This design was run with modified .lib files in place of the original ASAP7 PDK's. Gate delays, capacitances and power were changed (see the excerpt below), so these are not the results of the original ASAP7. The PDK's .lef, .gds and wire RC files are unchanged.

**config.mk**
```make
export PLATFORM = asap7
export DESIGN_NAME = gbinstr_feeder_flat
export DESIGN_NICKNAME = d
export VERILOG_FILES = /design/src/rtl/gbinstr_feeder_if.sv /design/src/rtl/gbinstr_feeder.sv /design/src/flat_wrapper.sv
export SDC_FILE = /design/constraint.sdc
export NUM_CORES = 1
export LEC_CHECK = 0
export BUFFER_PORTS_ARGS = -buffer_cell BUFx4_ASAP7_75t_R
export CAP_MARGIN = 20
export CORE_MARGIN = 1
export CORE_UTILIZATION = 65
export CORNER = TC
export CTS_CLUSTER_DIAMETER = 5
export CTS_CLUSTER_SIZE = 14
export DETAILED_ROUTE_END_ITERATION = 7
export HOLD_SLACK_MARGIN = 5.0
export PLACE_DENSITY = 0.87
export SLEW_MARGIN = 20
export SYNTH_ARGS = -nofsm -noshare
export SYNTH_HDL_FRONTEND = slang
export SYNTH_SLANG_ARGS = --single-unit
export TC_NLDM_LIB_FILES = /design/modified/asap7sc7p5t_AO_RVT_TT_nldm_211120.lib /design/modified/asap7sc7p5t_INVBUF_RVT_TT_nldm_220122.lib /design/modified/asap7sc7p5t_OA_RVT_TT_nldm_211120.lib /design/modified/asap7sc7p5t_SIMPLE_RVT_TT_nldm_211120.lib /design/modified/asap7sc7p5t_SEQ_RVT_TT_nldm_220123.lib
```
**constraint.sdc**
```tcl
# times in ps, capacitances in fF
create_clock -name clock -period 1087 [get_ports clock]
set_input_delay 163.05 -clock clock [delete_from_list [all_inputs] [get_ports clock]]
set_output_delay 163.05 -clock clock [all_outputs]
set_load 1 [all_outputs]
```
**src/rtl/gbinstr_feeder_if.sv**
```systemverilog
// gbinstr_feeder_if: host-write, issue and status signals of the instruction feeder.
//   master : drives wr_instr/wr_en/hold, observes instruction/valid and status
//   slave  : the feeder itself
interface gbinstr_feeder_if #(parameter int DEPTH = 8);
    localparam int LW = $clog2(DEPTH) + 1;
    logic [7:0]    wr_instr;
    logic          wr_en;
    logic          hold;
    logic [7:0]    instruction;
    logic          valid;
    logic          full;
    logic [LW-1:0] level;
    logic          overflow;
    logic [15:0]   issue_count;
    modport master (
        output wr_instr, wr_en, hold,
        input  instruction, valid, full, level, overflow, issue_count
    );
    modport slave (
        input  wr_instr, wr_en, hold,
        output instruction, valid, full, level, overflow, issue_count
    );
endinterface

```
**src/rtl/gbinstr_feeder.sv**
```systemverilog
// gbinstr_feeder: byte FIFO that paces instruction bytes to gbprocessor, keeping 0xCB prefixes glued to their operand.
//   clock      : single rising-edge clock
//   reset      : asynchronous active-low reset
//   bus.slave  : wr_instr/wr_en/hold in; instruction/valid/full/level/overflow/issue_count out
module gbinstr_feeder #(
    parameter int DEPTH = 8,
    parameter int GAP   = 4
) (
    input  logic            clock,
    input  logic            reset,
    gbinstr_feeder_if.slave bus
);
    localparam int AW = $clog2(DEPTH);
    localparam int LW = AW + 1;

    typedef enum logic [1:0] {S_IDLE, S_ISSUE, S_GAP, S_CB_WAIT} state_t;

    state_t        state_q, state_d;
    logic [7:0]    mem [DEPTH];
    logic [AW-1:0] wr_ptr_q, wr_ptr_d, rd_ptr_q, rd_ptr_d;
    logic [LW-1:0] count_q, count_d;
    logic [3:0]    gap_q, gap_d;
    logic [7:0]    instr_q, instr_d;
    logic          valid_q, valid_d;
    logic          opnd_q, opnd_d;
    logic          ovf_q, ovf_d;
    logic [15:0]   icnt_q, icnt_d;
    logic          empty, full, push, pop, prefix;

    assign empty  = count_q == '0;
    assign full   = count_q == LW'(DEPTH);
    assign push   = bus.wr_en & ~full;
    // the byte just issued opens a CB pair only if it was not itself an operand
    assign prefix = instr_q == 8'hCB && !opnd_q;

    always_comb begin
        state_d = state_q;
        gap_d   = gap_q;
        opnd_d  = opnd_q;
        pop     = 1'b0;
        unique case (state_q)
            S_IDLE: begin
                if (!empty && !bus.hold) begin
                    pop     = 1'b1;
                    opnd_d  = 1'b0;
                    state_d = S_ISSUE;
                end
            end
            S_ISSUE: begin
                if (prefix) begin
                    if (!empty) begin
                        pop    = 1'b1;
                        opnd_d = 1'b1;
                    end else begin
                        state_d = S_CB_WAIT;
                    end
                end else if (GAP > 0) begin
                    state_d = S_GAP;
                    gap_d   = 4'(GAP);
                end else if (!empty && !bus.hold) begin
                    pop    = 1'b1;
                    opnd_d = 1'b0;
                end else begin
                    state_d = S_IDLE;
                end
            end
            S_GAP: begin
                gap_d = gap_q - 4'd1;
                // last gap cycle already acts as IDLE so the gap is exactly GAP cycles wide
                if (gap_q == 4'd1) begin
                    if (!empty && !bus.hold) begin
                        pop     = 1'b1;
                        opnd_d  = 1'b0;
                        state_d = S_ISSUE;
                    end else begin
                        state_d = S_IDLE;
                    end
                end
            end
            S_CB_WAIT: begin
                if (!empty) begin
                    pop     = 1'b1;
                    opnd_d  = 1'b1;
                    state_d = S_ISSUE;
                end
            end
            default: state_d = S_IDLE;
        endcase
    end

    always_comb begin
        wr_ptr_d = wr_ptr_q + AW'(push);
        rd_ptr_d = rd_ptr_q + AW'(pop);
        count_d  = count_q + LW'(push) - LW'(pop);
        instr_d  = pop ? mem[rd_ptr_q] : instr_q;
        valid_d  = pop;
        icnt_d   = icnt_q + 16'(pop);
        ovf_d    = ovf_q | (bus.wr_en & full);
    end

    always_ff @(posedge clock) begin
        if (push) mem[wr_ptr_q] <= bus.wr_instr;
    end

    always_ff @(posedge clock or negedge reset) begin
        if (!reset) begin
            state_q  <= S_IDLE;
            wr_ptr_q <= '0;
            rd_ptr_q <= '0;
            count_q  <= '0;
            gap_q    <= '0;
            instr_q  <= '0;
            valid_q  <= 1'b0;
            opnd_q   <= 1'b0;
            ovf_q    <= 1'b0;
            icnt_q   <= '0;
        end else begin
            state_q  <= state_d;
            wr_ptr_q <= wr_ptr_d;
            rd_ptr_q <= rd_ptr_d;
            count_q  <= count_d;
            gap_q    <= gap_d;
            instr_q  <= instr_d;
            valid_q  <= valid_d;
            opnd_q   <= opnd_d;
            ovf_q    <= ovf_d;
            icnt_q   <= icnt_d;
        end
    end

    assign bus.instruction = instr_q;
    assign bus.valid       = valid_q;
    assign bus.full        = full;
    assign bus.level       = count_q;
    assign bus.overflow    = ovf_q;
    assign bus.issue_count = icnt_q;
endmodule

```
**src/flat_wrapper.sv**
```systemverilog
// flat-port wrapper written by rule: the top's interface ports become plain ports
module gbinstr_feeder_flat 
#(
    parameter int DEPTH = 8,
    parameter int GAP   = 4
)
  (clock, reset, bus_wr_instr, bus_wr_en, bus_hold, bus_instruction, bus_valid, bus_full, bus_level, bus_overflow, bus_issue_count);
  gbinstr_feeder_if #(.DEPTH(DEPTH)) bus_i ();
  input  logic clock;
  input  logic reset;
  input wire logic [$bits(bus_i.wr_instr)-1:0] bus_wr_instr;
  input wire logic [$bits(bus_i.wr_en)-1:0] bus_wr_en;
  input wire logic [$bits(bus_i.hold)-1:0] bus_hold;
  output wire logic [$bits(bus_i.instruction)-1:0] bus_instruction;
  output wire logic [$bits(bus_i.valid)-1:0] bus_valid;
  output wire logic [$bits(bus_i.full)-1:0] bus_full;
  output wire logic [$bits(bus_i.level)-1:0] bus_level;
  output wire logic [$bits(bus_i.overflow)-1:0] bus_overflow;
  output wire logic [$bits(bus_i.issue_count)-1:0] bus_issue_count;
  assign bus_i.wr_instr = bus_wr_instr;
  assign bus_i.wr_en = bus_wr_en;
  assign bus_i.hold = bus_hold;
  assign bus_instruction = bus_i.instruction;
  assign bus_valid = bus_i.valid;
  assign bus_full = bus_i.full;
  assign bus_level = bus_i.level;
  assign bus_overflow = bus_i.overflow;
  assign bus_issue_count = bus_i.issue_count;
  gbinstr_feeder #(.DEPTH(DEPTH), .GAP(GAP)) u_core (.clock(clock), .reset(reset), .bus(bus_i));
endmodule
```
**asap7_excerpts/config.mk**
```make
# From asap7/config.mk (excerpt)
# A value set with ?= is a default, which the design's own settings replace.
export DONT_USE_CELLS          = *x1p*_ASAP7* *xp*_ASAP7*
export DONT_USE_CELLS          += SDF* ICG*
export MIN_ROUTING_LAYER       ?= M2
export MIN_CLK_ROUTING_LAYER   ?= M4
export MAX_ROUTING_LAYER       ?= M7
```
**asap7_excerpts/tech.lef**
```lef
# From asap7/lef/asap7_tech_1x_201209.lef (excerpt)
LAYER M1
  TYPE ROUTING ;
  DIRECTION VERTICAL ;
  PITCH 0.036 ;
  WIDTH 0.018 ;
END M1
LAYER M2
  TYPE ROUTING ;
  DIRECTION HORIZONTAL ;
  WIDTH 0.018 ;
  PITCH 0.045 0.036 ;
END M2
LAYER M3
  TYPE ROUTING ;
  DIRECTION VERTICAL ;
  PITCH 0.036 ;
  WIDTH 0.018 ;
END M3
LAYER M4
  TYPE ROUTING ;
  DIRECTION HORIZONTAL ;
  PITCH 0.048 ;
  WIDTH 0.024 ;
END M4
LAYER M5
  TYPE ROUTING ;
  DIRECTION VERTICAL ;
  PITCH 0.048 ;
  WIDTH 0.024 ;
END M5
LAYER M6
  TYPE ROUTING ;
  DIRECTION HORIZONTAL ;
  PITCH 0.064 ;
  WIDTH 0.032 ;
END M6
LAYER M7
  TYPE ROUTING ;
  DIRECTION VERTICAL ;
  PITCH 0.064 ;
  WIDTH 0.032 ;
  TYPE ROUTING ;
  DIRECTION VERTICAL ;
END M7
# From asap7/lef/asap7sc7p5t_28_R_1x_220121a.lef (excerpt)
SITE asap7sc7p5t
  CLASS CORE ;
  SIZE 0.054 BY 0.270 ;
END asap7sc7p5t
```
**asap7_excerpts/setRC.tcl**
```tcl
# From asap7/setRC.tcl (excerpt)
# Resistance in kohm and capacitance in fF, per um of wire. Final timing uses extracted values instead.
set_layer_rc -layer M2 -resistance 4.62311E-02 -capacitance 1.84542E-01
set_layer_rc -layer M3 -resistance 3.63251E-02 -capacitance 1.53955E-01
set_layer_rc -layer M4 -resistance 2.03083E-02 -capacitance 1.89434E-01
set_layer_rc -layer M5 -resistance 1.93005E-02 -capacitance 1.71593E-01
set_layer_rc -layer M6 -resistance 1.18619E-02 -capacitance 1.76146E-01
set_layer_rc -layer M7 -resistance 1.25311E-02 -capacitance 1.47030E-01
set_wire_rc -signal -resistance 3.23151E-02 -capacitance 1.73323E-01
set_wire_rc -clock -resistance 5.13971E-02 -capacitance 1.44549E-01
```
**asap7_excerpts/modified/cells.lib**
```liberty
/* modified .lib (not the original values) */
/* An excerpt, not the whole library; the values are the modified ones that the flow read. Cells:
   for some kinds of gate, the type with the most total area after synthesis of run 1. It also
   covers part of the worst setup path after synthesis of run 1. Some of that path's arcs have their
   delay table, with only the index points near the path's slews and loads. Where several tables fit
   an arc's edges, the slowest sets its delay; tables that set no delay on this path are left out.
   The other tables are samples, cut to their first index points. All files have the units and
   conditions of the first. Other cells, attributes and tables are omitted. */
/* /design/modified/asap7sc7p5t_AO_RVT_TT_nldm_211120.lib (modified) */
library (asap7sc7p5t_AO_RVT_TT_nldm_211120) {
  delay_model : table_lookup;
  capacitive_load_unit (1,ff);
  leakage_power_unit : "1pW";
  time_unit : "1ps";
  voltage_unit : "1V";
  nom_voltage : 0.7;
  lu_table_template (delay_template_7x7_x1) {
    variable_1 : input_net_transition;
    variable_2 : total_output_net_capacitance;
  }
  power_lut_template (power_template_7x7_x1) {
    variable_1 : input_transition_time;
    variable_2 : total_output_net_capacitance;
  }
  cell (AO21x1_ASAP7_75t_R) {
    area : 0.08748;
    leakage_power () {
      value : 134.68;
    }
    pin (Y) {
      direction : output;
      function : "(A1 * A2) + (B)";
      max_capacitance : 46.08;
      timing () {
        related_pin : "B";
        timing_sense : positive_unate;
        timing_type : combinational;
        when : "(!A1 * A2)";
        cell_fall (delay_template_7x7_x1) {
          index_1 ("20, 40");
          index_2 ("0.72, 1.44, 2.88");
          values ( \
            "36.1876, 40.6434, 48.3936", \
            "42.5443, 47.1504, 55.0265" \
          );
        }
      }
      internal_power () {
        related_pin : "B";
        when : "(!A1 * !A2)";
        rise_power (power_template_7x7_x1) {
          index_1 ("5, 10");
          index_2 ("0.72, 1.44, 2.88");
          values ( \
            "0.105115, 0.109331, 0.112783", \
            "0.100788, 0.104766, 0.108345" \
          );
        }
      }
    }
    pin (A1) {
      direction : input;
      capacitance : 0.44482;
    }
    pin (A2) {
      direction : input;
      capacitance : 0.456016;
    }
    pin (B) {
      direction : input;
      capacitance : 0.45659;
    }
  }
}
/* /design/modified/asap7sc7p5t_INVBUF_RVT_TT_nldm_220122.lib (modified) */
library (asap7sc7p5t_INVBUF_RVT_TT_nldm_211120) {
  lu_table_template (delay_template_7x7_x1) {
    variable_1 : input_net_transition;
    variable_2 : total_output_net_capacitance;
  }
  cell (BUFx2_ASAP7_75t_R) {
    area : 0.0729;
    leakage_power () {
      value : 128.24;
    }
    pin (Y) {
      direction : output;
      function : "A";
      max_capacitance : 92.16;
      timing () {
        related_pin : "A";
        timing_sense : positive_unate;
        timing_type : combinational;
        cell_fall (delay_template_7x7_x1) {
          index_1 ("10, 20");
          index_2 ("1.44, 2.88, 5.76");
          values ( \
            "19.7512, 22.7602, 27.9183", \
            "23.3576, 26.2827, 31.3752" \
          );
        }
      }
    }
    pin (A) {
      direction : input;
      capacitance : 0.587707;
    }
  }
  cell (INVx1_ASAP7_75t_R) {
    area : 0.04374;
    leakage_power () {
      value : 39.9039;
    }
    pin (Y) {
      direction : output;
      function : "!A";
      max_capacitance : 46.08;
      timing () {
        related_pin : "A";
        timing_sense : negative_unate;
        timing_type : combinational;
        cell_fall (delay_template_7x7_x1) {
          index_1 ("5, 10");
          index_2 ("0.72, 1.44, 2.88");
          values ( \
            "7.62658, 10.6632, 16.6092", \
            "9.79554, 12.9027, 18.8427" \
          );
        }
      }
    }
    pin (A) {
      direction : input;
      capacitance : 0.663323;
    }
  }
}
/* /design/modified/asap7sc7p5t_OA_RVT_TT_nldm_211120.lib (modified) */
library (asap7sc7p5t_OA_RVT_TT_nldm_211120) {
  lu_table_template (delay_template_7x7_x1) {
    variable_1 : input_net_transition;
    variable_2 : total_output_net_capacitance;
  }
  cell (OA211x2_ASAP7_75t_R) {
    area : 0.11664;
    leakage_power () {
      value : 90.3142;
    }
    pin (Y) {
      direction : output;
      function : "(A1 * B * C) + (A2 * B * C)";
      max_capacitance : 92.16;
    }
    pin (A1) {
      direction : input;
      capacitance : 0.419759;
    }
    pin (A2) {
      direction : input;
      capacitance : 0.444541;
    }
    pin (B) {
      direction : input;
      capacitance : 0.338678;
    }
    pin (C) {
      direction : input;
      capacitance : 0.34783;
    }
  }
  cell (OA21x2_ASAP7_75t_R) {
    area : 0.10206;
    pin (Y) {
      direction : output;
      function : "(A1 * B) + (A2 * B)";
      max_capacitance : 92.16;
      timing () {
        related_pin : "B";
        timing_sense : positive_unate;
        timing_type : combinational;
        when : "(A1 * !A2)";
        cell_rise (delay_template_7x7_x1) {
          index_1 ("20, 40");
          index_2 ("1.44, 2.88, 5.76");
          values ( \
            "33.0544, 37.8623, 46.2219", \
            "38.3767, 43.243, 51.6758" \
          );
        }
      }
    }
    pin (A1) {
      direction : input;
      capacitance : 0.477028;
    }
    pin (A2) {
      direction : input;
      capacitance : 0.503006;
    }
    pin (B) {
      direction : input;
      capacitance : 0.492482;
    }
  }
}
/* /design/modified/asap7sc7p5t_SIMPLE_RVT_TT_nldm_211120.lib (modified) */
library (asap7sc7p5t_SIMPLE_RVT_TT_nldm_211120) {
  lu_table_template (delay_template_7x7_x1) {
    variable_1 : input_net_transition;
    variable_2 : total_output_net_capacitance;
  }
  power_lut_template (power_template_7x7_x1) {
    variable_1 : input_transition_time;
    variable_2 : total_output_net_capacitance;
  }
  cell (AND2x2_ASAP7_75t_R) {
    area : 0.08748;
    leakage_power () {
      value : 172.254;
    }
    pin (Y) {
      direction : output;
      function : "(A * B)";
      max_capacitance : 92.16;
      timing () {
        related_pin : "A";
        timing_sense : positive_unate;
        timing_type : combinational;
        cell_rise (delay_template_7x7_x1) {
          index_1 ("5, 10, 20");
          index_2 ("1.44, 2.88");
          values ( \
            "20.014, 23.7046", \
            "21.2616, 24.941", \
            "23.6393, 27.3124" \
          );
        }
      }
    }
    pin (A) {
      direction : input;
      capacitance : 0.468826;
    }
    pin (B) {
      direction : input;
      capacitance : 0.510532;
    }
  }
  cell (FAx1_ASAP7_75t_R) {
    area : 0.20412;
    leakage_power () {
      value : 125.192;
    }
    pin (CON) {
      direction : output;
      function : "(!A * !B) + (!A * !CI) + (!B * !CI)";
      max_capacitance : 46.08;
      timing () {
        related_pin : "A";
        timing_sense : negative_unate;
        timing_type : combinational;
        cell_rise (delay_template_7x7_x1) {
          index_1 ("5, 10");
          index_2 ("0.72, 1.44");
          values ( \
            "21.1779, 27.3904", \
            "22.942, 29.2137" \
          );
        }
      }
    }
    pin (SN) {
      direction : output;
      function : "(A * B * !CI) + (A * !B * CI) + (!A * B * CI) + (!A * !B * !CI)";
      max_capacitance : 46.08;
    }
    pin (A) {
      direction : input;
      capacitance : 1.95485;
    }
    pin (B) {
      direction : input;
      capacitance : 2.13648;
    }
    pin (CI) {
      direction : input;
      capacitance : 1.59907;
    }
  }
  cell (NAND2x1_ASAP7_75t_R) {
    area : 0.08748;
    leakage_power () {
      value : 63.8648;
    }
    pin (Y) {
      direction : output;
      function : "(!A) + (!B)";
      max_capacitance : 46.08;
      timing () {
        related_pin : "B";
        timing_sense : negative_unate;
        timing_type : combinational;
        cell_rise (delay_template_7x7_x1) {
          index_1 ("5, 10, 20");
          index_2 ("0.72, 1.44, 2.88");
          values ( \
            "12.3759, 16.8794, 25.4958", \
            "14.9381, 19.3578, 27.9922", \
            "19.5633, 24.6665, 33.2977" \
          );
        }
      }
    }
    pin (A) {
      direction : input;
      capacitance : 0.81195;
    }
    pin (B) {
      direction : input;
      capacitance : 0.812071;
    }
  }
  cell (NOR2x1_ASAP7_75t_R) {
    area : 0.08748;
    leakage_power () {
      value : 86.9866;
    }
    pin (Y) {
      direction : output;
      function : "(!A * !B)";
      max_capacitance : 46.08;
      timing () {
        related_pin : "A";
        timing_sense : negative_unate;
        timing_type : combinational;
        cell_rise (delay_template_7x7_x1) {
          index_1 ("5, 10");
          index_2 ("0.72, 1.44");
          values ( \
            "10.5406, 13.727", \
            "12.2483, 15.4599" \
          );
        }
      }
      internal_power () {
        related_pin : "B";
        rise_power (power_template_7x7_x1) {
          index_1 ("5, 10, 20");
          index_2 ("0.72, 1.44");
          values ( \
            "0.401423, 0.40929", \
            "0.388696, 0.400801", \
            "0.379958, 0.386408" \
          );
        }
      }
    }
    pin (A) {
      direction : input;
      capacitance : 1.05143;
    }
    pin (B) {
      direction : input;
      capacitance : 1.06804;
    }
  }
  cell (OR3x1_ASAP7_75t_R) {
    area : 0.08748;
    leakage_power () {
      value : 62.2355;
    }
    pin (Y) {
      direction : output;
      function : "(A) + (B) + (C)";
      max_capacitance : 46.08;
      timing () {
        related_pin : "C";
        timing_sense : positive_unate;
        timing_type : combinational;
        cell_fall (delay_template_7x7_x1) {
          index_1 ("5, 10, 20");
          index_2 ("2.88, 5.76");
          values ( \
            "48.3457, 61.6233", \
            "49.8211, 63.0597", \
            "52.4771, 65.7589" \
          );
        }
      }
    }
    pin (A) {
      direction : input;
      capacitance : 0.609254;
    }
    pin (B) {
      direction : input;
      capacitance : 0.569654;
    }
    pin (C) {
      direction : input;
      capacitance : 0.569948;
    }
  }
  cell (TIEHIx1_ASAP7_75t_R) {
    area : 0.04374;
    leakage_power () {
      value : 0.640088;
    }
    pin (H) {
      direction : output;
      function : "1";
    }
  }
  cell (XNOR2x2_ASAP7_75t_R) {
    area : 0.16038;
    leakage_power () {
      value : 139.557;
    }
    pin (Y) {
      direction : output;
      function : "(A * B) + (!A * !B)";
      max_capacitance : 92.16;
      timing () {
        related_pin : "A";
        timing_sense : positive_unate;
        timing_type : combinational;
        when : "B";
        cell_rise (delay_template_7x7_x1) {
          index_1 ("5, 10");
          index_2 ("1.44, 2.88");
          values ( \
            "20.5566, 24.0258", \
            "21.6404, 25.1092" \
          );
        }
      }
    }
    pin (A) {
      direction : input;
      capacitance : 0.729491;
    }
    pin (B) {
      direction : input;
      capacitance : 0.705261;
    }
  }
}
/* /design/modified/asap7sc7p5t_SEQ_RVT_TT_nldm_220123.lib (modified) */
library (asap7sc7p5t_SEQ_RVT_TT_nldm_220123) {
  lu_table_template (delay_template_7x7) {
    variable_1 : input_net_transition;
    variable_2 : total_output_net_capacitance;
  }
  power_lut_template (passive_power_template_7x1) {
    variable_1 : input_transition_time;
  }
  cell (DFFHQNx1_ASAP7_75t_R) {
    area : 0.2916;
    leakage_power () {
      value : 266.495;
    }
    pin (QN) {
      direction : output;
      function : "IQN";
      max_capacitance : 46.08;
      timing () {
        related_pin : "CLK";
        timing_sense : non_unate;
        timing_type : rising_edge;
        cell_rise (delay_template_7x7) {
          index_1 ("5, 10");
          index_2 ("0.72, 1.44, 2.88");
          values ( \
            "72.2038, 79.7081, 91.9301", \
            "74.8614, 82.3741, 94.5988" \
          );
        }
      }
    }
    pin (CLK) {
      direction : input;
      capacitance : 0.50322;
      internal_power () {
        when : "(!D * !QN)";
        fall_power (passive_power_template_7x1) {
          index_1 ("5, 10, 20");
          values ( \
            "0.998476, 0.992505, 0.98224" \
          );
        }
      }
    }
    pin (D) {
      direction : input;
      capacitance : 0.592351;
    }
    ff (IQN,IQNN) {
      clocked_on : "CLK";
      next_state : "!D";
    }
  }
}
```
The following results are with the modified .lib, not the original.
* Cells and area after synthesis of run 1, for the excerpt's cell types
** Cells by type
- DFFHQNx1 :: number 64, area of all instances 18.662 µm²
- AO21x1 :: number 69, area of all instances 6.036 µm²
- NOR2x1 :: number 49, area of all instances 4.287 µm²
- OA211x2 :: number 35, area of all instances 4.082 µm²
- NAND2x1 :: number 42, area of all instances 3.674 µm²
- INVx1 :: number 77, area of all instances 3.368 µm²
- XNOR2x2 :: number 21, area of all instances 3.368 µm²
- OA21x2 :: number 23, area of all instances 2.347 µm²
- AND2x2 :: number 22, area of all instances 1.925 µm²
- BUFx2 :: number 26, area of all instances 1.895 µm²
- OR3x1 :: number 19, area of all instances 1.662 µm²
- FAx1 :: number 1, area of all instances 0.204 µm²
- TIEHIx1 :: number 1, area of all instances 0.044 µm²
- other types (16) :: number 93, area of all instances 21.768 µm²
- total :: number 542, area of all instances 73.323 µm²

* Cell delays on the worst setup path before layout of run 1
Ideal clock, no wire load.
** Launch
- Kind :: input to register
- Arrival at the input port :: 163.0 ps
** Arcs
- INVx1 :: timing arc A to Y, edges rise to fall, slew at the input 0.0 ps, load capacitance 2.58 fF, cell delay 13.1 ps
- AO21x1 :: timing arc B to Y, edges fall to fall, slew at the input 23.6 ps, load capacitance 0.59 fF, cell delay 36.5 ps
- BUFx2 :: timing arc A to Y, edges fall to fall, slew at the input 13.8 ps, load capacitance 4.10 fF, cell delay 26.3 ps
- OR3x1 :: timing arc C to Y, edges fall to fall, slew at the input 17.9 ps, load capacitance 3.31 fF, cell delay 53.9 ps
- OR2x2 :: timing arc B to Y, edges fall to fall, slew at the input 39.1 ps, load capacitance 0.69 fF, cell delay 40.2 ps
- BUFx3 :: timing arc A to Y, edges fall to fall, slew at the input 13.0 ps, load capacitance 5.56 fF, cell delay 24.7 ps
- BUFx3 :: timing arc A to Y, edges fall to fall, slew at the input 16.7 ps, load capacitance 5.65 fF, cell delay 26.1 ps
- NAND2x1 :: timing arc B to Y, edges fall to rise, slew at the input 16.9 ps, load capacitance 0.49 fF, cell delay 16.6 ps
- OA21x2 :: timing arc B to Y, edges rise to rise, slew at the input 26.7 ps, load capacitance 0.59 fF, cell delay 32.0 ps
** End of the path
- Data arrival time :: 432.5 ps
- Data required time :: 1055.8 ps
- Path slack :: 623.3 ps

The following results are with the modified .lib, not the original.
==> flow_summary_export.csv, run 1 <==
group,metric,value,unit
status,outcome,"complete, no violations",
cts,cts_tree,"done",
sta,slew_headroom,0.446,
final_layout,final_nets,623,
logic_synthesis,synth_top_area_share,0.255,
cts,hold_buffers,0,
pwr,intPower,634,µW
grt,grt_pass1_vias,4302,
final_layout,diodes,0,
pwr,p_switching,209,µW
placement,post-place-ws,558,ps
grt,grt_first_pass_wirelength,2010,µm
worst_setup_path,path_class,"flop to flop",
logic_synthesis,synth_comb_area_leader,"simple AND/OR/NAND/NOR gates",
worst_setup_path,cp_max_fo,16,
logic_synthesis,synthSimpleGateAreaFrac,0.197,
sta,rsz0062_at_grt,"false",
sta,drv_slew,0,
worst_setup_path,ff2ff_setup_slack,551,ps
cts,numCtsBuffers,9,
logic_synthesis,syn_area,73.3,µm²
worst_setup_path,cpMostUsedCell,"NAND2x1",
floorplanning,fp.dieH,12.6,µm
run,max_cap_violations,0,
floorplanning,coreArea,111,µm²
sta,hold_violations,0,
pwr,pwr-share-seq,0.479,
logic_synthesis,avgSynthCellArea,0.135,µm²
pwr,p_per_area,10300,mW/mm²
sta,fmax,1870,MHz
logic_synthesis,yosysSeqAreaShare,0.477,
cts,postCtsSetupRepairBufs,0,
worst_setup_path,cp.required,1130,ps
routing,drtIter0Drc,85,
logic_synthesis,synthXorXnorAreaFrac,0.0481,
cts,post_cts_resized,0,
grt,grtUsageTotal,0.0958,
sta,finClkSkew,7.95,ps
sta,setup_ws,551,ps
worst_setup_path,cp_cell_sequence,"NAND2x1 -> OA211x2 -> NAND2x2 -> INVx4 -> XNOR2x2 -> NAND2x1 -> FAx1",
worst_setup_path,critPathSlowestCell,"DFFASRHQNx1",
logic_synthesis,yosys.area.top_type,"DFFHQNx1",
cts,cts_root_buf,"BUFx2",
final_layout,layout-drive-gt1-share,0.276,
grt,overflow,0,
routing,via_per_inst,6.80,
cts,clock_path_buffers,2,
sta,period_share,0.493,
logic_synthesis,synth-main-ff-cell,"DFFHQNx1",
pwr,leakagePower,0.0571,µW
hold_path,hp-class,"primary input to asynchronous set/reset pin",
placement,globalplace.congestion,0.555,
floorplanning,dieArea,159,µm²
cts,clock_latency,73,ps
final_layout,area_growth,11.3,%
worst_setup_path,critPathCaptureType,"flop",
logic_synthesis,ys_top_cells_by_area,"DFFHQNx1 25%, DFFASRHQNx1 22%, AO21x1 8.2%, NOR2x1 5.8%, OA211x2 5.6%",
floorplanning,initial_utilization,0.658,
pwr,clkPwrFrac,0.090,
placement,hpwl,838,µm
routing,wl_per_cell,1.77,µm
pwr,ir_worst_vdd,0.00500,V
sta,finalCriticalPeriod,536,ps
final_layout,multi_input_area,32.6,µm²
final_layout,nFillCells,537,
logic_synthesis,synth_compound_area_frac,0.197,
grt,grt_max_degree,51,
routing,dr_total_vias,4709,
placement,io_buffer_count,42,
worst_setup_path,crit_arrival,579,ps
cts,path_clk_slew,52,ps
cts,htree_levels,3,
routing,drt_wl_total,1230,µm
logic_synthesis,synth-adder-area-share,0.00278,
routing,drc,0,
pwr,swShare,0.248,
worst_setup_path,worstSetupStartpointType,"flop",
sta,fin_setup_tns,0,ps
final_layout,regArea,35.0,µm²
cts,cts_sinks,107,
logic_synthesis,yosys_warnings,1,
logic_synthesis,ys_types,29,
pwr,p_comb_frac,0.431,
sta,worst_pin_slew,177,ps
routing,ant_nets,0,
logic_synthesis,async_flop_share,0.402,
sta,finalSetupViolations,0,
floorplanning,rows,39,
routing,drt-pass1-iter-count,4,
floorplanning,dieWidth,12.6,µm
logic_synthesis,synthCells,542,
logic_synthesis,synth-seq-cells,107,
worst_setup_path,slowest_delay,136,ps
floorplanning,pin_count,43,
-- layout by cell type (no fill, tap or decap), drive strengths merged --
master and instances:
INV 83, AO21 69, DFFHQN 64, BUF 57, NOR2 50, DFFASRHQN 43, TIEHI 43, NAND2 43
OA211 35, OA21 23, AND2 22, XNOR2 21, OR3 19, OAI21 14, OR5 7, AND3 6
OR4 5, AND4 4, OR2 2, NAND3 1, AOI211 1, XOR2 1, OA22 1, FA 1
-- cells by family after synthesis --
family,Yosys count
flip-flops,107
buffers and inverters,109
XOR/XNOR,22
AO/OA/AOI/OAI,143
adder cells (fa/ha/maj),1
other,1
AND/OR/NAND/NOR,159
-- power groups by stage --
stage	Combinational [µW]	Clock (µW)	Sequential, µW
floorplan	321	0	409
global placement	358	0	412
detailed placement	362	0	414
CTS	363	76.0	404
global route	378	79.2	408
finish	363	75.5	404
-- per-stage QoR --
stage	instance area, µm²	std cells	hold slack (ps)	util	total power (µW)
2_1_floorplan	75.2	584	87.7	-	730
3_5_place_dp	79.7	677	92.5	0.715	776
3_3_place_gp	79.7	677	92.0	0.715	770
6_report	81.6	693	72.1	0.732	843
5_1_grt	81.6	693	68.0	0.732	865
4_1_cts	81.6	693	74.1	0.732	843
-- critical path, delay by kind of cell (launching register included) --
kind	cells	cell delay [ps]
simple gates	3	147
flops	1	136
compound gates	1	70
buf+inv	1	52
fa+ha+maj	1	52
xor+xnor	1	43
-- per-layer routing --
layer	track usage	wire length, µm	vias to the layer above
M1	-	-	1855
M2	0.220	473	2531
M3	0.195	612	286
M4	0.0234	110	37
M5	0.0303	28	0
M6	0	0	0
M7	0	0	-
-- layout make-up --
cell class                 instances  share of cell area
tap                               78              0.0279
tie                               43              0.0231
multi-input combinational        325               0.399
sequential                       107               0.429
clock inverter                     3             0.00322
timing repair buffer              44              0.0547
inverter                          80              0.0438
clock buffer                      13              0.0193
-- registers in the layout, indices dropped and copies added, names as in the netlist --
register / count
u_core.bus.issue_count: 16
u_core.state_q: 2
u_core.mem: 64
u_core.gap_q: 4
u_core.bus.valid: 1
u_core.bus.overflow: 1
u_core.opnd_q: 1
u_core.bus.level: 4
u_core.wr_ptr_q: 3
u_core.rd_ptr_q: 3
u_core.bus.instruction: 8
-- path summary, 6_finish.rpt --
kind	startpoint	to	cells after the start
max reg2reg	u_core.state_q[0]$_DFFE_PN0P_	u_core.bus.level[1]$_DFF_PN0_	7
max	u_core.state_q[0]$_DFFE_PN0P_	u_core.bus.level[1]$_DFF_PN0_	7
min	reset	u_core.bus.issue_count[9]$_DFF_PN0_	1
max in group asynchronous	reset	u_core.state_q[1]$_DFFE_PN0P_	1
min in group clock	u_core.bus.instruction[6]$_DFFE_PN0P_	u_core.bus.instruction[6]$_DFFE_PN0P_	1
min reg2reg	u_core.bus.instruction[6]$_DFFE_PN0P_	u_core.bus.instruction[6]$_DFFE_PN0P_	1
-- cell usage after synthesis (4+ instances only) --
master       count
INVx1           77
AO21x1          69
DFFHQNx1        64
NOR2x1          49
DFFASRHQNx1     43
NAND2x1         42
OA211x2         35
BUFx2           26
OA21x2          23
AND2x2          22
XNOR2x2         21
OR3x1           19
OAI21x1         14
OR5x1            7
AND3x1           6
OR4x1            5
AND4x1           4
Note: power is estimated with default switching activity, not from simulation.
==> inputs of run 2 (changes only) <==
- CORE_UTILIZATION: 65 -> 60
- PLACE_DENSITY: 0.87 -> 0.81
- clock period: 1087 -> 550 ps (I/O delays scaled with it)
The following results are with the modified .lib, not the original.
==> run 2 against run 1 <==
Fmax grew 15%; sequential power up 99%; sequential share of layout area fell by 0.084 points; setup slack got worse by 470 ps; critical endpoint is now u_core.bus.issue_count[9]$_DFF_PN0_; largest cell class unchanged.
==> flow_summary_export.csv, run 2 (synthesized netlist as in run 1, its figures left out) <==
group,metric,value,unit
floorplanning,rows,40,
pwr,total_power,1660,µW
cts,clock_latency,68,ps
cts,path_clk_slew,31,ps
final_layout,layout-drive-gt1-share,0.280,
sta,fin_setup_tns,0,ps
grt,grtUsageTotal,0.0920,
routing,wl_per_cell,1.75,µm
grt,overflow,0,
final_layout,nFillCells,628,
grt,grt_max_degree,44,
worst_setup_path,cpMostUsedCell,"OR5x1",
final_layout,area_growth,11.5,%
worst_setup_path,crit_arrival,512,ps
final_layout,diodes,0,
worst_setup_path,ff2ff_setup_slack,83,ps
worst_setup_path,r2r_end,"u_core.bus.issue_count[9]$_DFF_PN0_",
pwr,ir_worst_vdd,0.0124,V
placement,place_inst,682,
cts,cts_tree,"done",
final_layout,instances_no_fill,698,
cts,htree_levels,3,
final_layout,final_nets,627,
floorplanning,pin_count,43,
worst_setup_path,path_class,"flop to flop",
placement,globalplace.congestion,0.536,
sta,worst_pin_slew,168,ps
run,max_cap_violations,0,
pwr,p_per_area,20300,mW/mm²
status,outcome,"complete, no violations",
routing,ant_nets,0,
placement,post-place-ws,94.6,ps
worst_setup_path,critPathSlowestCell,"DFFASRHQNx1",
sta,rsz0062_at_grt,"false",
final_layout,layout_common_cells,"77 x INVx1, 69 x AO21x1, 64 x DFFHQNx1, 51 x BUFx4, 49 x NOR2x1",
worst_setup_path,timing.rr.start,"u_core.bus.instruction[4]$_DFFE_PN0P_",
cts,post_cts_resized,0,
final_layout,layout_commonest_cell,"INVx1",
worst_setup_path,slowest_delay,113,ps
placement,io_buffer_count,42,
worst_setup_path,cp_cell_sequence,"NAND2x1 -> OR5x1 -> OAI21x1 -> NAND3x1 -> OR5x1 -> XNOR2x2",
sta,finalSetupViolations,0,
final_layout,largest_register_ffs,64,
routing,drtIter0Drc,41,
cts,clock_path_buffers,2,
worst_setup_path,reg2regPathDepth,6,
sta,setup_ws,82.5,ps
pwr,leakagePower,0.0571,µW
routing,dr_total_vias,4666,
routing,drt_wl_total,1220,µm
routing,drt-pass1-iter-count,4,
sta,worst_hold_slack,20.3,ps
cts,cts_sinks,107,
floorplanning,initial_utilization,0.616,
floorplanning,dieWidth,13.1,µm
grt,grt_first_pass_wirelength,2000,µm
sta,hold_violations,0,
grt,grt_pass1_vias,4293,
worst_setup_path,critPathCaptureType,"flop",
sta,finalCriticalPeriod,467,ps
floorplanning,fp.dieH,13.1,µm
floorplanning,dieArea,170,µm²
worst_setup_path,worstSetupStartpointType,"flop",
sta,finClkSkew,5.23,ps
sta,drv_slew,0,
routing,drc,0,
cts,cts_root_buf,"BUFx4",
sta,period_share,0.850,
sta,fmax,2140,MHz
hold_path,hp-class,"primary input to asynchronous set/reset pin",
worst_setup_path,cp.required,595,ps
placement,hpwl,860,µm
floorplanning,coreArea,119,µm²
routing,via_per_inst,6.68,
worst_setup_path,crit_start,"u_core.bus.instruction[4]$_DFFE_PN0P_",
cts,numCtsBuffers,9,
worst_setup_path,cp_max_fo,11,
sta,slew_headroom,0.475,
worst_setup_path,critPathCapture,"u_core.bus.issue_count[9]$_DFF_PN0_",
final_layout,largest_register,"u_core.mem",
run 2: cell count changes in the layout (fill, tap and decap cells not counted), moves of 2 or more:
cell,before,now
INVx6,0,2
BUFx2,10,2
BUFx16f,2,0
BUFx4,42,51
BUFx3,2,4
run 2: what timing repair did:
action	CTS	global route
setup buffers	0	0
hold buffers	0	1
endpoints found under the hold margin	0	6
run 2: worst max-delay path, delay by kind of cell, from the launching register on:
kind / cells / cell delay [ps]
AOI/OAI and AO/OA: 1 / 55
DFF: 1 / 113
and+or+nand+nor: 4 / 247
xor gates and xnor gates: 1 / 29
run 2: layout make-up:
class                   instances  area, µm²  area share
flip-flops and latches        107       35.0       0.428
well taps                      80       2.33      0.0285
tie cells                      43       1.88      0.0230
clock inverters                 4      0.437     0.00535
multi-input cells             325       32.6       0.399
clock buffers                  11       1.11      0.0136
inverters                      80       3.57      0.0437
repair buffers                 48       4.86      0.0594
run 2: worst min path at each step:
stage | start | end
2_1_floorplan | reset | u_core.bus.instruction[0]$_DFFE_PN0P_
3_3_place_gp | reset | u_core.bus.issue_count[2]$_DFF_PN0_
3_5_place_dp | reset | u_core.bus.issue_count[2]$_DFF_PN0_
4_1_cts | reset | u_core.bus.issue_count[2]$_DFF_PN0_
5_1_grt | reset | u_core.bus.issue_count[8]$_DFF_PN0_
6_report | reset | u_core.bus.issue_count[2]$_DFF_PN0_
run 2: stage by stage:
stage           util  area (µm²)
3_5_place_dp   0.673        80.1
5_1_grt        0.687        81.7
4_1_cts        0.686        81.7
6_report       0.687        81.7
3_3_place_gp   0.673        80.1
2_1_floorplan      -        75.2
run 2: metal layers:
metal | track usage | wire (µm) | vias up
M1 | - | - | 1862
M2 | 0.208 | 454 | 2544
M3 | 0.189 | 612 | 236
M4 | 0.0340 | 137 | 24
M5 | 0.0204 | 21 | 0
M6 | 0 | 0 | 0
M7 | 0 | 0 | -
run 2: power by group:
group / leakage, µW / switching (µW) / internal, µW / total (µW)
clock: 0.00164 / 81.5 / 51.0 / 133
combinational: 0.0299 / 240 / 482 / 722
sequential: 0.0256 / 91.4 / 711 / 802
==> inputs of run 3 (changes only) <==
- CORE_UTILIZATION: 60 -> 54
- PLACE_DENSITY: 0.81 -> 0.77
- clock period: 550 -> 390 ps (I/O delays scaled with it)
The following results are with the modified .lib, not the original.
==> run 3 against run 2 <==
The flow now finishes with violations (negative setup slack); register-to-register slack lost 87 ps; cell area up 7.0%; worst hold slack lost 3.7 ps; critical path depth is 3 higher; largest cell class unchanged; largest power group is now combinational cells; highest routed layer unchanged.
==> flow_summary_export.csv, run 3 (synthesized netlist as in run 1, its figures left out) <==
group,metric,value,unit
worst_setup_path,critPathCaptureType,"flop",
run,max_cap_violations,0,
cts,path_clk_slew,30,ps
worst_setup_path,ff2ff_setup_slack,-4,ps
grt,grtUsageTotal,0.0915,
final_layout,area_growth,19.2,%
grt,overflow,0,
final_layout,largest_register_ffs,64,
final_layout,diodes,0,
final_layout,regArea,35.0,µm²
cts,cts_root_buf,"BUFx4",
worst_setup_path,crit_arrival,441,ps
sta,worst_pin_slew,199,ps
sta,setup_ws,-4.06,ps
final_layout,nFillCells,676,
sta,finalSetupViolations,3,
pwr,leakagePower,0.0648,µW
cts,numCtsBuffers,9,
final_layout,layout_common_cells,"78 x INVx1, 69 x AO21x1, 64 x DFFHQNx1, 51 x BUFx4, 49 x NOR2x1",
hold_path,hp-class,"primary input to flop",
worst_setup_path,cp_max_fo,4,
sta,period_share,1.01,
sta,finalCriticalPeriod,394,ps
cts,clock_latency,67,ps
routing,wl_per_cell,1.76,µm
floorplanning,dieArea,186,µm²
cts,cts_sinks,107,
cts,clock_path_buffers,2,
grt,grt_pass1_vias,4551,
sta,hold_violations,0,
pwr,ir_worst_vdd,0.00924,V
routing,drc,0,
routing,drtIter0Drc,118,
floorplanning,fp.dieH,13.7,µm
sta,finClkSkew,4.80,ps
status,outcome,"finished with violations",
placement,io_buffer_count,42,
worst_setup_path,r2r_end,"u_core.bus.level[2]$_DFF_PN0_",
sta,rsz0062_at_grt,"true",
placement,globalplace.congestion,0.569,
worst_setup_path,reg2regPathDepth,9,
worst_setup_path,timing.rr.start,"u_core.bus.level[0]$_DFF_PN0_",
pwr,total_power,2500,µW
floorplanning,coreArea,132,µm²
cts,htree_levels,3,
routing,drt-pass1-iter-count,4,
placement,post-place-ws,-16.5,ps
final_layout,layout_commonest_cell,"INVx1",
routing,dr_total_vias,5019,
floorplanning,initial_utilization,0.557,
final_layout,layout-drive-gt1-share,0.354,
routing,ant_nets,0,
floorplanning,rows,42,
hold_path,hold_depth,2,
cts,cts_tree,"done",
placement,hpwl,940,µm
final_layout,final_nets,677,
final_layout,largest_register,"u_core.mem",
floorplanning,dieWidth,13.7,µm
pwr,p_per_area,28600,mW/mm²
routing,drt_wl_total,1330,µm
final_layout,multi_input_area,33.4,µm²
worst_setup_path,path_class,"flop to flop",
sta,fmax,2540,MHz
grt,grt_first_pass_wirelength,2160,µm
sta,fin_setup_tns,-6.13,ps
sta,slew_headroom,0.377,
status,violations,"negative setup slack",
worst_setup_path,worstSetupStartpointType,"flop",
routing,via_per_inst,6.67,
sta,drv_slew,0,
worst_setup_path,cp.required,437,ps
hold_path,hold_path_end,"u_core.bus.overflow$_DFF_PN0_",
floorplanning,pin_count,43,
hold_path,hp-start,"bus_wr_en",
grt,grt_max_degree,51,
[run 3: changes by cell type in the layout (fill, tap and decap cells not counted), sizes merged]
cell	delta
BUF	+52
INV	-1
[run 3: per-layer routing]
| metal | GRT usage | vias up | routed length (µm) |
|---|---|---|---|
| M7 | 0 | - | 0 |
| M4 | 0.0223 | 37 | 130 |
| M1 | - | 1962 | - |
| M3 | 0.183 | 279 | 658 |
| M2 | 0.217 | 2741 | 508 |
| M5 | 0.0258 | 0 | 30 |
| M6 | 0 | 0 | 0 |
[run 3: worst max-delay path by stage]
stage / endpoint / startpoint / slack [ps]
global route: u_core.bus.level[1]$_DFF_PN0_ / u_core.bus.instruction[5]$_DFFE_PN0P_ / -14
finish: u_core.bus.level[2]$_DFF_PN0_ / u_core.bus.level[0]$_DFF_PN0_ / -4
global placement: u_core.bus.level[3]$_DFF_PN0_ / u_core.bus.instruction[4]$_DFFE_PN0P_ / -10
CTS: u_core.bus.level[1]$_DFF_PN0_ / u_core.bus.instruction[2]$_DFFE_PN0P_ / -5
floorplan: u_core.bus.level[2]$_DFF_PN0_ / u_core.bus.instruction[4]$_DFFE_PN0P_ / -32
detailed placement: u_core.bus.level[3]$_DFF_PN0_ / u_core.bus.instruction[5]$_DFFE_PN0P_ / -17
[run 3: critical path, cell delays in order, from the launching register on]
cell and delay, ps:
DFFASRHQNx1 98, AND3x2 44, NAND2x2 17, OA211x2 64, NAND2x2 30, INVx4 14, XNOR2x2 29, NAND2x2 20
FAx1 27, XNOR2x2 31
[run 3: per-stage QoR]
stage          hold slack [ps]  std cells  cell area [µm²]  utilization
6_report                  16.6        753             87.4        0.664
5_1_grt                   10.0        753             87.4        0.664
4_1_cts                   15.1        752             87.1        0.662
3_5_place_dp              65.7        726             84.4        0.641
3_3_place_gp              66.3        726             84.4        0.641
2_1_floorplan             25.9        584             76.0            -
[run 3: final cells by class]
cell class / count / share of cell area
clock buffers: 13 / 0.0173
clock inverters: 3 / 0.00267
inverters: 80 / 0.0409
multi-input cells: 325 / 0.382
flip-flops and latches: 107 / 0.400
well taps: 84 / 0.0280
tie cells: 43 / 0.0215
repair buffers: 98 / 0.107
[run 3: report_power, final]
part	total (µW)	internal, µW	switching, µW	leakage (µW)
logic	1190	788	403	0.0372
clock network	204	95.4	109	0.00198
registers	1110	1000	104	0.0256
total	2500	1890	616	0.0648
[run 3: what timing repair did]
action	4_1_cts	5_1_grt
hold buffers	2	0
endpoints found under the hold margin	43	0
cloned	1	1
gates resized for setup	2	3
setup buffers	7	1
pin swaps	9	10
endpoints found under the setup margin	22	20
